$ cat config.mk
export PLATFORM = asap7
export DESIGN_NAME = regfile_write_arbiter
export DESIGN_NICKNAME = d
export VERILOG_FILES = /design/src/rtl/regfile_write_arbiter.sv
export SDC_FILE = /design/constraint.sdc
export NUM_CORES = 1
export LEC_CHECK = 0
export ABC_AREA = 1
export BUFFER_PORTS_ARGS = -buffer_cell BUFx2_ASAP7_75t_R
export CORE_MARGIN = 1
export CORE_UTILIZATION = 44
export CORNER = TC
export CTS_CLUSTER_SIZE = 12
export DETAILED_ROUTE_END_ITERATION = 12
export PLACE_DENSITY = 0.78
export SETUP_SLACK_MARGIN = 30.0
export SYNTH_ARGS = -nofsm -noshare
export SYNTH_HDL_FRONTEND = slang
export SYNTH_SLANG_ARGS = --single-unit
$ cat constraint.sdc
# times in ps, capacitances in fF
create_clock -name clock -period 320 [get_ports clock]
set_input_delay 80 -clock clock [delete_from_list [all_inputs] [get_ports clock]]
set_output_delay 80 -clock clock [all_outputs]
set_load 2 [all_outputs]
$ cat src/rtl/regfile_write_arbiter.sv
// regfile_write_arbiter
//
// Shares the register file's single write port between two writeback
// requesters (A = ALU writeback, B = memory/load writeback). Each requester
// uses a valid/ready handshake, and contention is resolved round-robin. An
// accepted write passes through one registered commit stage that drives the
// register file write port. That same stage is also exported as a forwarding
// view and as a one-hot busy mask.
//
// Ports:
//   clock, reset         rising-edge clock, synchronous active-high reset
//   stall                1 = accept no new requests this cycle
//   a_valid/a_rd/a_data  requester A write request
//   a_ready              requester A accepted this cycle
//   b_valid/b_rd/b_data  requester B write request
//   b_ready              requester B accepted this cycle
//   rf_enable/rf_rw/rf_pw  register file write port
//   fwd_valid/fwd_rd/fwd_data  forwarding view of the commit stage
//   busy                 one-hot mask of the register being committed
//   commit_cnt           number of writes actually issued (wraps)
module regfile_write_arbiter #(
  parameter int DATA_W = 32,
  parameter int ADDR_W = 5,
  parameter int CNT_W  = 16
) (
  input  logic                     clock,
  input  logic                     reset,
  input  logic                     stall,
  input  logic                     a_valid,
  input  logic [ADDR_W-1:0]        a_rd,
  input  logic [DATA_W-1:0]        a_data,
  output logic                     a_ready,
  input  logic                     b_valid,
  input  logic [ADDR_W-1:0]        b_rd,
  input  logic [DATA_W-1:0]        b_data,
  output logic                     b_ready,
  output logic                     rf_enable,
  output logic [ADDR_W-1:0]        rf_rw,
  output logic [DATA_W-1:0]        rf_pw,
  output logic                     fwd_valid,
  output logic [ADDR_W-1:0]        fwd_rd,
  output logic [DATA_W-1:0]        fwd_data,
  output logic [(1<<ADDR_W)-1:0]   busy,
  output logic [CNT_W-1:0]         commit_cnt
);

  // 1 = B won the most recent transfer, so A wins the next contention.
  logic              last_grant_b;
  logic              stage_en;
  logic              a_xfer;
  logic              b_xfer;
  logic              xfer;
  logic [ADDR_W-1:0] xfer_rd;
  logic [DATA_W-1:0] xfer_data;
  logic              xfer_live;

  // Round-robin grant. A requester that is alone always wins, and with both
  // valid the one that did not win last time gets the port.
  assign a_ready = ~reset & ~stall & a_valid & (~b_valid | last_grant_b);
  assign b_ready = ~reset & ~stall & b_valid & (~a_valid | ~last_grant_b);

  assign a_xfer    = a_valid & a_ready;
  assign b_xfer    = b_valid & b_ready;
  assign xfer      = a_xfer | b_xfer;
  assign xfer_rd   = a_xfer ? a_rd : b_rd;
  assign xfer_data = a_xfer ? a_data : b_data;

  // A write to register 0 completes its handshake but is dropped here,
  // so it never reaches the stage.
  assign xfer_live = xfer & (xfer_rd != '0);

  // Commit stage plus arbitration state. The stage drains every cycle.
  // rf_rw and rf_pw are loaded only by real writes, so they hold their last
  // value while the port is idle.
  always_ff @(posedge clock) begin
    if (reset) begin
      last_grant_b <= 1'b1;
      stage_en     <= 1'b0;
      rf_rw        <= '0;
      rf_pw        <= '0;
      commit_cnt   <= '0;
    end else begin
      if (xfer) begin
        last_grant_b <= b_xfer;
      end
      stage_en <= xfer_live;
      if (xfer_live) begin
        rf_rw <= xfer_rd;
        rf_pw <= xfer_data;
      end
      if (stage_en) begin
        commit_cnt <= commit_cnt + CNT_W'(1);
      end
    end
  end

  // The enable is gated by reset so a write still sitting in the stage when
  // reset arrives never reaches the register file.
  assign rf_enable = stage_en & ~reset;
  assign fwd_valid = rf_enable;
  assign fwd_rd    = rf_rw;
  assign fwd_data  = rf_pw;

  always_comb begin
    busy = '0;
    if (rf_enable) begin
      busy[rf_rw] = 1'b1;
    end
  end

endmodule

Word level (Yosys, flattened, before mapping) --
Index checks and enable logic that the tools add are counted.
Word-level totals: register bits 55
Operators by class: $lt $le $gt $ge 2, bitwise logic cells 17, multiplexer cells 5, $add $sub $neg 1, reductions and logical operators 2
Operators with widths (count):
- 32-bit two-way mux | 2
- 16-bit by 1-bit adder with 16-bit output (second input constant) | 1
- 1-bit AND | 9
- 5-bit by 6-bit < comparator with 1-bit output (second input constant) | 1
- 1-bit demux with 5-bit select | 1
- 5-bit by 1-bit greater-or-equal comparator with 1-bit output (second input constant) | 1
- 5-bit two-way mux | 1
- 1-bit inverter | 5
- 5-bit nonzero test | 1
- 1-bit OR | 3
- 1-bit logical AND | 1
- 1-bit two-way mux | 1

Depth between registers and ports, before layout --
Gate-level depths: netlist of the first run.
word-level depth 8, mapped depth 11, depth with buffers taken out 9

Least setup slack after synthesis of the first run --
Ideal clock, no wire load.
path type input to register, from in reset, to reg rf_rw[4] (netlist: fwd_rd[4]), setup slack -18.3 ps, arrival 316.7 ps, cell stages on the path 11, required time 298.4 ps, cell sequence BUFx4f NOR2x2 INVx4 NOR2x2 NAND2x1 AND2x2 NAND2x1 OAI21x1 BUFx3 NAND2x1 AOI21x1
Between the ends: cells in the longest elaborated chain, start to end 8, elaborated cells on any way between the ends 12
Ends and longest elaborated chain:
- start, declared | RTL line 27 | input logic reset,
- 1-bit inverter * | RTL line 59 | assign a_ready = ~reset & ~stall & a_valid & (~b_valid | last_grant_b);
- 1-bit AND * (3 in a row) | RTL line 59
- named net a_ready | RTL line 32 | output logic a_ready,
- 1-bit AND * | RTL line 62 | assign a_xfer = a_valid & a_ready;
- 5-bit two-way mux | RTL line 65 | assign xfer_rd = a_xfer ? a_rd : b_rd;
- 5-bit nonzero test | RTL line 70 | assign xfer_live = xfer & (xfer_rd != '0);
- 1-bit AND | RTL line 70
- end signal, assigned | RTL line 88 | rf_rw <= xfer_rd;
- end, declared | RTL line 38 | output logic [ADDR_W-1:0] rf_rw,
The timed path passes the listed nets; every way through them passes the cells marked *. A chain may end at the register's enable or synchronous reset.

Worst setup path after layout of the first run --
from reg stage_en, to out busy[24]
Between the ends: cells in the longest elaborated chain, start to end 2
Ends and longest elaborated chain:
- start, declared | RTL line 49 | logic stage_en;
- start signal, assigned | RTL line 86 | stage_en <= xfer_live;
- 1-bit AND | RTL line 99 | assign rf_enable = stage_en & ~reset;
- 32-bit two-way mux | RTL line 106 | if (rf_enable) begin
- end, declared | RTL line 43 | output logic [(1<<ADDR_W)-1:0] busy,
No other way between the ends.

==> results of run 1 <==
[layout make-up]
class,count,area share (%)
Clock inverter,1,0.0932
Clock buffer,7,1.06
Multi-Input combinational cell,310,41.8
Inverter,75,4.40
Tap cell,80,2.98
Timing Repair Buffer,267,29.2
Sequential cell,55,20.5
[kinds of logic (layout without fill, tap and decap cells)]
kind of cell              Yosys count  count (layout)
DFF                                55              55
buffers and inverters             140             350
xor gates and xnor gates            1               1
AOI/OAI and AO/OA                  99             100
and+or+nand+nor                   209             209
[where the power goes]
group / internal (mW) / leakage (nW) / total (mW) / switching, mW
Sequential: 0.217 / 12.2 / 0.225 / 0.00809
Combinational: 0.0962 / 66.8 / 0.184 / 0.0875
Clock: 0.0486 / 1.12 / 0.113 / 0.0641
Total: 0.362 / 80.1 / 0.522 / 0.160
[worst paths after layout]
check	from	endpoint	slack (ps)	depth (start not counted)
setup / recovery	stage_en	busy[24]	-7	5
hold / removal	b_data[0]	fwd_data[0]	58	4
setup reg to reg	last_grant_b	fwd_rd[1]	4	11
hold reg to reg	commit_cnt[8]	commit_cnt[8]	59	1
[per-layer routing]
metal / up-vias / global-route usage [%]
M7: - / 0
M6: 0 / 0
M5: 2 / 4.65
M4: 98 / 5.43
M3: 327 / 18.5
M2: 2433 / 18.7
M1: 1958 / -
[flip-flops by register name, indices dropped and copies added, names as in the netlist]
signal,count
last_grant_b,1
stage_en,1
fwd_data,32
commit_cnt,16
fwd_rd,5
[critical path: cells and delay by family (launching register included)]
kind / cells / cell delay [ps]
buffers and inverters: 3 / 71
flip-flops: 1 / 61
AND/OR/NAND/NOR: 2 / 54
[layout by cell type (no fill, tap or decap), types with 2 or more instances in the layout]
cell type  synthesis  layout
OA21x2             3       3
INVx1             73      67
BUFx10             0       3
BUFx4f             2       2
NOR3x1             3       2
AOI21x1           11      11
NOR2x2             2       9
AND2x4             0      33
AND2x2            40       7
NOR2x1            82      75
OR3x1             10      10
OAI21x1           45      46
BUFx3              7      68
BUFx4              0       5
NAND2x2            0       3
INVx3              0       2
BUFx6f             0      26
AO21x1            39      39
OR4x1              4       4
DFFHQNx1          55      55
BUFx2             56     169
AND3x1            38      38
NAND3x1            7       6
INVx2              1       6
NAND2x1           23      20
[what timing repair did]
item,4_1_cts,5_1_grt
gates resized for setup,76,34
setup buffers,9,15
setup endpoints to repair,33,78
pin swaps,47,24
gates cloned,0,9
==> results by group, run 1 <==
Run status
  • Outcome: complete, but fails checks
  • Violations in the final reports: negative setup slack

Setup path
  • Setup CP Type: reg2out
  • CP max stage delay: slightly above 60 ps
  • Worst Path Required: between 200 and 250 ps
  • Startpoint types: flip-flop
  • CP Capture Type: output pin
  • Crit-path max FO: 8
  • Critical-path cell list: BUFx6f > OR4x1 > BUFx6f > NOR2x1 > BUFx3
  • Crit path DAT: ~250 ps
  • Slowest-stage cell, CP: DFFHQNx1
  • CP dominant cell by count: BUFx6f

Floorplan
  • Core footprint: about 120 um2
  • Die W: 13.1 um
  • Initial Util: between 40% and 50%
  • Number of placement rows: 40
  • Die ar.: roughly 170 um2
  • Die Ht: 13.1 um
  • I/O Pins: 205

Layout
  • Util after Layout: 65.7%
  • Layout area overhead: 44.6%
  • Final std cells w/o fill: between 700 and 800
  • Share of cells above drive strength 1: 47.7%
  • Fill cell count: roughly 650
  • Fin area: slightly below 80 um2
  • Register area: about 16 um2
  • N_diodes: 0
  • Area of the multi-input gates: about 33 um2
  • Final #Nets: about 800

Timing
  • Fin. Hold Viols: 0
  • Tmin final: between 300 and 400 ps
  • Final Skew: between 4 and 5 ps
  • Max Freq: 3060 MHz
  • Period utilization: 102%
  • Setup TNS: -120 ps
  • Worst Slack Setup Final: -7.15 ps
  • Unrepaired setup endpoints after global routing: yes
  • Worst-Margin Slew: around 73 ps
  • Slew Limit Fails: 0
  • Endpoints failing setup: 32
  • Relative slew slack: 77.2%
  • Hold WS: approximately 58 ps

GRT
  • First-pass GRT wire length: approximately 2100 um
  • Largest net degree at the start of global routing: 36
  • Vias in the first global route: 4824
  • Gr usage total: about a tenth
  • Grt total ovfl: 0

Clock tree
  • Clk slew on worst S/H paths: slightly above 30 ps
  • CTS tree: done
  • Insertion delay to the later sink of the worst-skew pair: about 61 ps
  • Clock sink count: 55
  • # H-tree levels: 2
  • Clock Tree Buf Depth: 2
  • Total CTS buffers: 5
  • Cts-stage hold buffer count: 0
  • Clock root cell: BUFx4

Synth
  • XOR/XNOR Fraction of Synth Area: 0.297%
  • Top-count cell post-synth: NOR2x1
  • Largest family of logic cells by synthesized area: simple AND/OR/NAND/NOR gates
  • Post-synthesis compound-gate area fraction: 19.3%
  • Adder-Cell Fraction of Synth Area: 0%
  • Post-synthesis sequential area ratio: slightly below 30%
  • Syn_area_per_cell: approximately 0.11 um2
  • Mapped cell area: 54.1 um2
  • Most common flop cell mapped by yosys: DFFHQNx1
  • Largest cells by area after synthesis: DFFHQNx1 30%, NOR2x1 13%, OAI21x1 9.7%, BUFx2 7.5%, AND2x2 6.5%
  • Post-synthesis cell type count: 22
  • Yosys warns: 1
  • Asr flop ratio synth: 0%
  • Mapped Cells: approximately 500
  • Post-synthesis simple-gate area fraction: a little over a third
  • Mapped Nets: a little under 600
  • Synth top area share: 29.7%
  • Top cells by count, synth: 82 x NOR2x1, 73 x INVx1, 56 x BUFx2
  • Synth Register Bits: between 50 and 60
  • Leading area contributor after synthesis: DFFHQNx1

Worst hold path
  • Min-delay worst type: in2reg

Detailed routing
  • M3 Wirelength: 644 um
  • Post-route ant nets: 0
  • DR vias: between 4000 and 5000
  • DRC viols: 0
  • M4 WL post-DR: 197 um
  • Routed WL per cell: roughly 1.8 um
  • Final wirelength: ~1400 um
  • M2 wire length: between 400 and 500 um
  • Initial DRC Count: 100
  • Pre-antenna DRT Iters: 4
  • Routed vias/inst: 6.06

Power
  • VDD IR-drop max: 3.32 mV
  • Total power: between 0.5 and 0.6 mW
  • PwrDens: ~6700 nW/um2
  • Leakage: approximately 80 nW

Placement
  • Worst slack, placed: -5.89 ps
  • Dpl hpwl: 1090 um
  • Placed cell area: approximately 70 um2
  • I/O Buffers: ~200
  • Dpl cells: ~750
  • Global placement routability congestion: 0.587

Run
  • Max Cap Violations: 0
No activity file was read; power rests on OpenSTA's default activity.
==> run 2, diff against run 1 <==
--- a/config.mk
+++ b/config.mk
@@ -8,11 +8,11 @@
 export ABC_AREA = 1
 export BUFFER_PORTS_ARGS = -buffer_cell BUFx2_ASAP7_75t_R
 export CORE_MARGIN = 1
-export CORE_UTILIZATION = 44
+export CORE_UTILIZATION = 49
 export CORNER = TC
 export CTS_CLUSTER_SIZE = 12
 export DETAILED_ROUTE_END_ITERATION = 12
-export PLACE_DENSITY = 0.78
+export PLACE_DENSITY = 0.82
 export SETUP_SLACK_MARGIN = 30.0
 export SYNTH_ARGS = -nofsm -noshare
 export SYNTH_HDL_FRONTEND = slang
==> constraint.sdc (replaced) <==
# times in ps, capacitances in fF
create_clock -name clock -period 360 [get_ports clock]
set_input_delay 90 -clock clock [delete_from_list [all_inputs] [get_ports clock]]
set_output_delay 90 -clock clock [all_outputs]
set_load 2 [all_outputs]
==> run 2 against run 1 <==
Against the previous run:
- the run now ends clean
- total power shrank 14%
- combinational power decreased by 24%
- clock skew up 2.0 ps
==> results by group, run 2 (synthesis gave the netlist of run 1 again) <==
Power
  • Logic pwr share: 31.2%
  • PwrDens: 6170 nW/um2
  • Leakage: approximately 71 nW
  • Total power: around 0.45 mW
  • Net switching component of the power: ~0.14 mW
  • Sw frac: 30.5%
  • Clock power frac: 24.5%
  • VDD IR-drop max: between 4 and 5 mV
  • Sequential Power Share: approximately 44%
  • Int Pwr: slightly above 0.3 mW

Detailed routing
  • DRC viols: 0
  • Post-route ant nets: 0
  • Pre-antenna DRT Iters: 4
  • Initial DRC Count: 61
  • Routed vias/inst: 6.13
  • DR vias: 4643
  • Final wirelength: around 1300 um
  • Routed WL per cell: about 1.7 um

Layout
  • Util after Layout: 67.5%
  • N_diodes: 0
  • Fin area: about 73 um2
  • Final std cells w/o fill: ~760
  • Layout area overhead: 34.2%
  • Largest register FFs: 32
  • Most frequent cells in the layout: 177 x BUFx2, 73 x NOR2x1, 68 x INVx1
  • Commonest non-fill, non-tap cell in the layout: BUFx2
  • Share of cells above drive strength 1: a little under half
  • Final #Nets: 760

Setup path
  • Crit-path max FO: 8
  • R2R setup slack: ~44 ps
  • CP Launch Point: stage_en
  • Worst Path Required: between 200 and 300 ps
  • CP Capture Type: output pin
  • Worst-case reg-to-reg path depth: 10
  • Setup CP Type: reg2out
  • RR Endpoint: fwd_data[20]
  • Critical path endpoint: busy[26]
  • Startpoint types: flip-flop
  • Crit path DAT: ~260 ps
  • Worst reg2reg startpoint: last_grant_b

Timing
  • Unrepaired setup endpoints after global routing: yes
  • Worst-Margin Slew: ~100 ps
  • Final Skew: 6.62 ps
  • Fin. Hold Viols: 0
  • Period utilization: 96.1%
  • Setup TNS: 0 ps
  • Worst Slack Setup Final: 13.9 ps
  • Endpoints failing setup: 0
  • Hold WS: between 50 and 60 ps
  • Relative slew slack: 68.8%
  • Max Freq: roughly 2900 MHz
  • Tmin final: between 300 and 400 ps
  • Slew Limit Fails: 0

GRT
  • First-pass GRT wire length: roughly 2100 um
  • Vias in the first global route: ~4800
  • Gr usage total: between 10 and 15%
  • Grt total ovfl: 0
  • Largest net degree at the start of global routing: 47

Clock tree
  • Clock Tree Buf Depth: 2
  • CTS tree: done
  • Total CTS buffers: 5
  • # H-tree levels: 2
  • Clock root cell: BUFx2
  • Clock sink count: 55
  • Cts-stage hold buffer count: 0
  • Clk slew on worst S/H paths: 52 ps
  • Insertion delay to the later sink of the worst-skew pair: around 62 ps

Run status
  • Outcome: complete, no violations

Floorplan
  • Die Ht: about 13 um
  • I/O Pins: 205
  • Core footprint: 107 um2
  • Die ar.: 156 um2
  • Die W: between 10 and 15 um
  • Number of placement rows: 38
  • Initial Util: about half

Placement
  • I/O Buffers: a little over 200
  • Dpl cells: between 700 and 800
  • Worst slack, placed: -2.68 ps
  • Placed cell area: approximately 70 um2
  • Dpl hpwl: between 1000 and 1500 um
  • Global placement routability congestion: 0.566

Worst hold path
  • Min-delay worst type: in2reg

Run
  • Max Cap Violations: 0
## run 2: cell count changes in the layout (fill, tap and decap cells not counted), moves of 2 or more
cell / change
AND2x2: +30
AND2x4: -30
BUFx10: -3
BUFx2: +8
BUFx3: -24
BUFx4: -5
BUFx6f: -8
INVx3: -2
NOR2x1: -2
NOR2x2: +2
## run 2: worst min-delay path by stage
stage                  startpoint              to  slack [ps]  depth (start not counted)
floorplan           commit_cnt[8]   commit_cnt[8]          56                          1
global placement    commit_cnt[8]   commit_cnt[8]          57                          1
detailed placement  commit_cnt[8]   commit_cnt[8]          58                          1
CTS                         reset  commit_cnt[10]          54                          3
global route                reset   commit_cnt[8]          52                          3
finish                      reset  commit_cnt[10]          54                          3
## run 2: repair_timing
action	CTS	global route
resized for setup	39	20
setup buffers	13	1
cloned	0	1
endpoints found under the setup margin	33	46
pin swaps	3	1
## run 2: area by class of cell
class | count | area [um2]
tap | 76 | 2.22
clock buffer | 8 | 1.04
inverter | 75 | 3.41
timing repair buffer | 235 | 19.2
fill | 579 | 34.9
sequential | 55 | 16.0
multi-input combinational | 309 | 30.6
## run 2: metal layers
layer  track usage, %  vias to the layer above  routed length [um]
M1                  -                     1891                   -
M2               19.5                     2337                 439
M3               20.2                      320                 608
M4               5.49                       95                 178
M5               4.74                        0                  97
M6                  0                        0                   0
M7                  0                        -                   0
## run 2: power groups by stage
stage	registers (mW)	clock network [mW]	logic (mW)
global placement	0.207	0	0.132
floorplan	0.206	0	0.102
CTS	0.199	0.111	0.138
finish	0.199	0.110	0.140
global route	0.199	0.116	0.146
detailed placement	0.207	0	0.133
## run 2: worst max-delay path, stage by stage, from the launching register on
cell	delay, ps
DFFHQNx1	66
BUFx6f	24
OR4x1	39
BUFx6f	27
NOR2x1	14
BUFx3	21
==> run 3, diff against run 2 <==
--- a/config.mk
+++ b/config.mk
@@ -13,7 +13,7 @@
 export CTS_CLUSTER_SIZE = 12
 export DETAILED_ROUTE_END_ITERATION = 12
 export PLACE_DENSITY = 0.82
-export SETUP_SLACK_MARGIN = 30.0
+export SETUP_SLACK_MARGIN = 50.0
 export SYNTH_ARGS = -nofsm -noshare
 export SYNTH_HDL_FRONTEND = slang
 export SYNTH_SLANG_ARGS = --single-unit
==> run 3 against run 2 <==
Against the previous run:
- clock-buffer cell count stayed put
- combinational power is 16% higher
- global-route usage is 0.21 points higher
- final area is 7.3% higher
- critical endpoint unchanged
==> results by group, run 3 (synthesis gave the netlist of run 1 again) <==
Run status
  • Outcome: complete, no violations

GRT
  • Vias in the first global route: between 4000 and 5000
  • Largest net degree at the start of global routing: 36
  • Grt total ovfl: 0
  • Gr usage total: 10.4%
  • First-pass GRT wire length: about 2100 um

Setup path
  • Setup CP Type: reg2out
  • Crit-path max FO: 8
  • CP Capture Type: output pin
  • Startpoint types: flip-flop
  • Crit path DAT: about 260 ps
  • Worst Path Required: around 270 ps

Power
  • PwrDens: around 6100 nW/um2
  • Leakage: between 80 and 90 nW
  • VDD IR-drop max: around 4.4 mV
  • Total power: between 0.4 and 0.5 mW

Timing
  • Worst-Margin Slew: 98.5 ps
  • Setup TNS: 0 ps
  • Endpoints failing setup: 0
  • Tmin final: between 300 and 400 ps
  • Slew Limit Fails: 0
  • Hold WS: 53.1 ps
  • Period utilization: 96.6%
  • Max Freq: around 2900 MHz
  • Worst Slack Setup Final: 12.2 ps
  • Final Skew: roughly 7.3 ps
  • Fin. Hold Viols: 0
  • Relative slew slack: slightly below 70%
  • Unrepaired setup endpoints after global routing: yes

Detailed routing
  • Pre-antenna DRT Iters: 3
  • Routed vias/inst: about 6.2
  • Final wirelength: approximately 1400 um
  • Routed WL per cell: ~1.8 um
  • Post-route ant nets: 0
  • DR vias: roughly 4800
  • Initial DRC Count: 76
  • DRC viols: 0

Clock tree
  • CTS tree: done
  • # H-tree levels: 2
  • Clock Tree Buf Depth: 2
  • Insertion delay to the later sink of the worst-skew pair: roughly 63 ps
  • Cts-stage hold buffer count: 0
  • Clock sink count: between 50 and 60
  • Clock root cell: BUFx2
  • Clk slew on worst S/H paths: ~54 ps
  • Total CTS buffers: 5

Placement
  • I/O Buffers: roughly 200
  • Dpl hpwl: between 1000 and 1500 um
  • Worst slack, placed: -2.68 ps
  • Global placement routability congestion: between 0.5 and 0.6

Worst hold path
  • Min-delay worst type: in2reg

Floorplan
  • Initial Util: 50.3%
  • I/O Pins: approximately 210
  • Number of placement rows: 38
  • Core footprint: 107 um2
  • Die Ht: roughly 13 um
  • Die ar.: around 160 um2
  • Die W: between 10 and 15 um

Layout
  • Most frequent cells in the layout: 175 x BUFx2, 72 x NOR2x1, 67 x INVx1
  • Largest register FFs: 32
  • Layout area overhead: 44.0%
  • Commonest non-fill, non-tap cell in the layout: BUFx2
  • Util after Layout: ~72%
  • Share of cells above drive strength 1: roughly 48%
  • N_diodes: 0
  • Final #Nets: approximately 780
  • Fill cell count: 538

Run
  • Max Cap Violations: 0
## run 3: power by group
group | total [mW] | internal, mW | switching, mW
Clock | 0.111 | 0.0517 | 0.0597
Sequential | 0.200 | 0.193 | 0.00729
Combinational | 0.162 | 0.0838 | 0.0782
## run 3: what timing repair did
item / 4_1_cts / 5_1_grt
setup endpoints to repair: 55 / 77
setup buffers: 18 / 11
gates cloned: 1 / 7
resized for setup: 44 / 75
pin swaps: 5 / 31
## run 3: final cells by class
cell class                 instances  area [um2]  share of cell area (%)
timing repair buffer             257        22.2                    28.6
tap                               76        2.22                    2.85
multi-input combinational        309        32.9                    42.2
inverter                          75        3.43                    4.40
sequential                        55        16.0                    20.6
clock buffer                       8        1.04                    1.33
## run 3: worst paths after layout
kind         depth (start not counted)        endpoint          start  slack (ps)
max                                  5        busy[26]       stage_en          12
min                                  3  commit_cnt[10]          reset          53
max reg2reg                         11    fwd_data[20]   last_grant_b          36
min reg2reg                          1   commit_cnt[8]  commit_cnt[8]          58
## run 3: per-stage QoR
stage,instance area (um2),std cells
floorplan,54.8,504
global placement,68.5,735
detailed placement,68.5,735
CTS,72.2,762
global route,77.9,780
finish,77.9,780
## run 3: critical path, stage by stage (launching register included)
cell and delay (ps):
DFFHQNx1 67, BUFx6f 24, OR4x1 39, BUFx6f 27
NOR2x1 14, BUFx3 21
## run 3: metal layers
metal | GRT usage (%) | wire (um) | up-vias
M7 | 0 | 0 | -
M6 | 0 | 0 | 0
M5 | 4.77 | 99 | 0
M4 | 5.49 | 202 | 101
M3 | 20.5 | 676 | 341
M2 | 20.3 | 461 | 2447
M1 | - | - | 1933
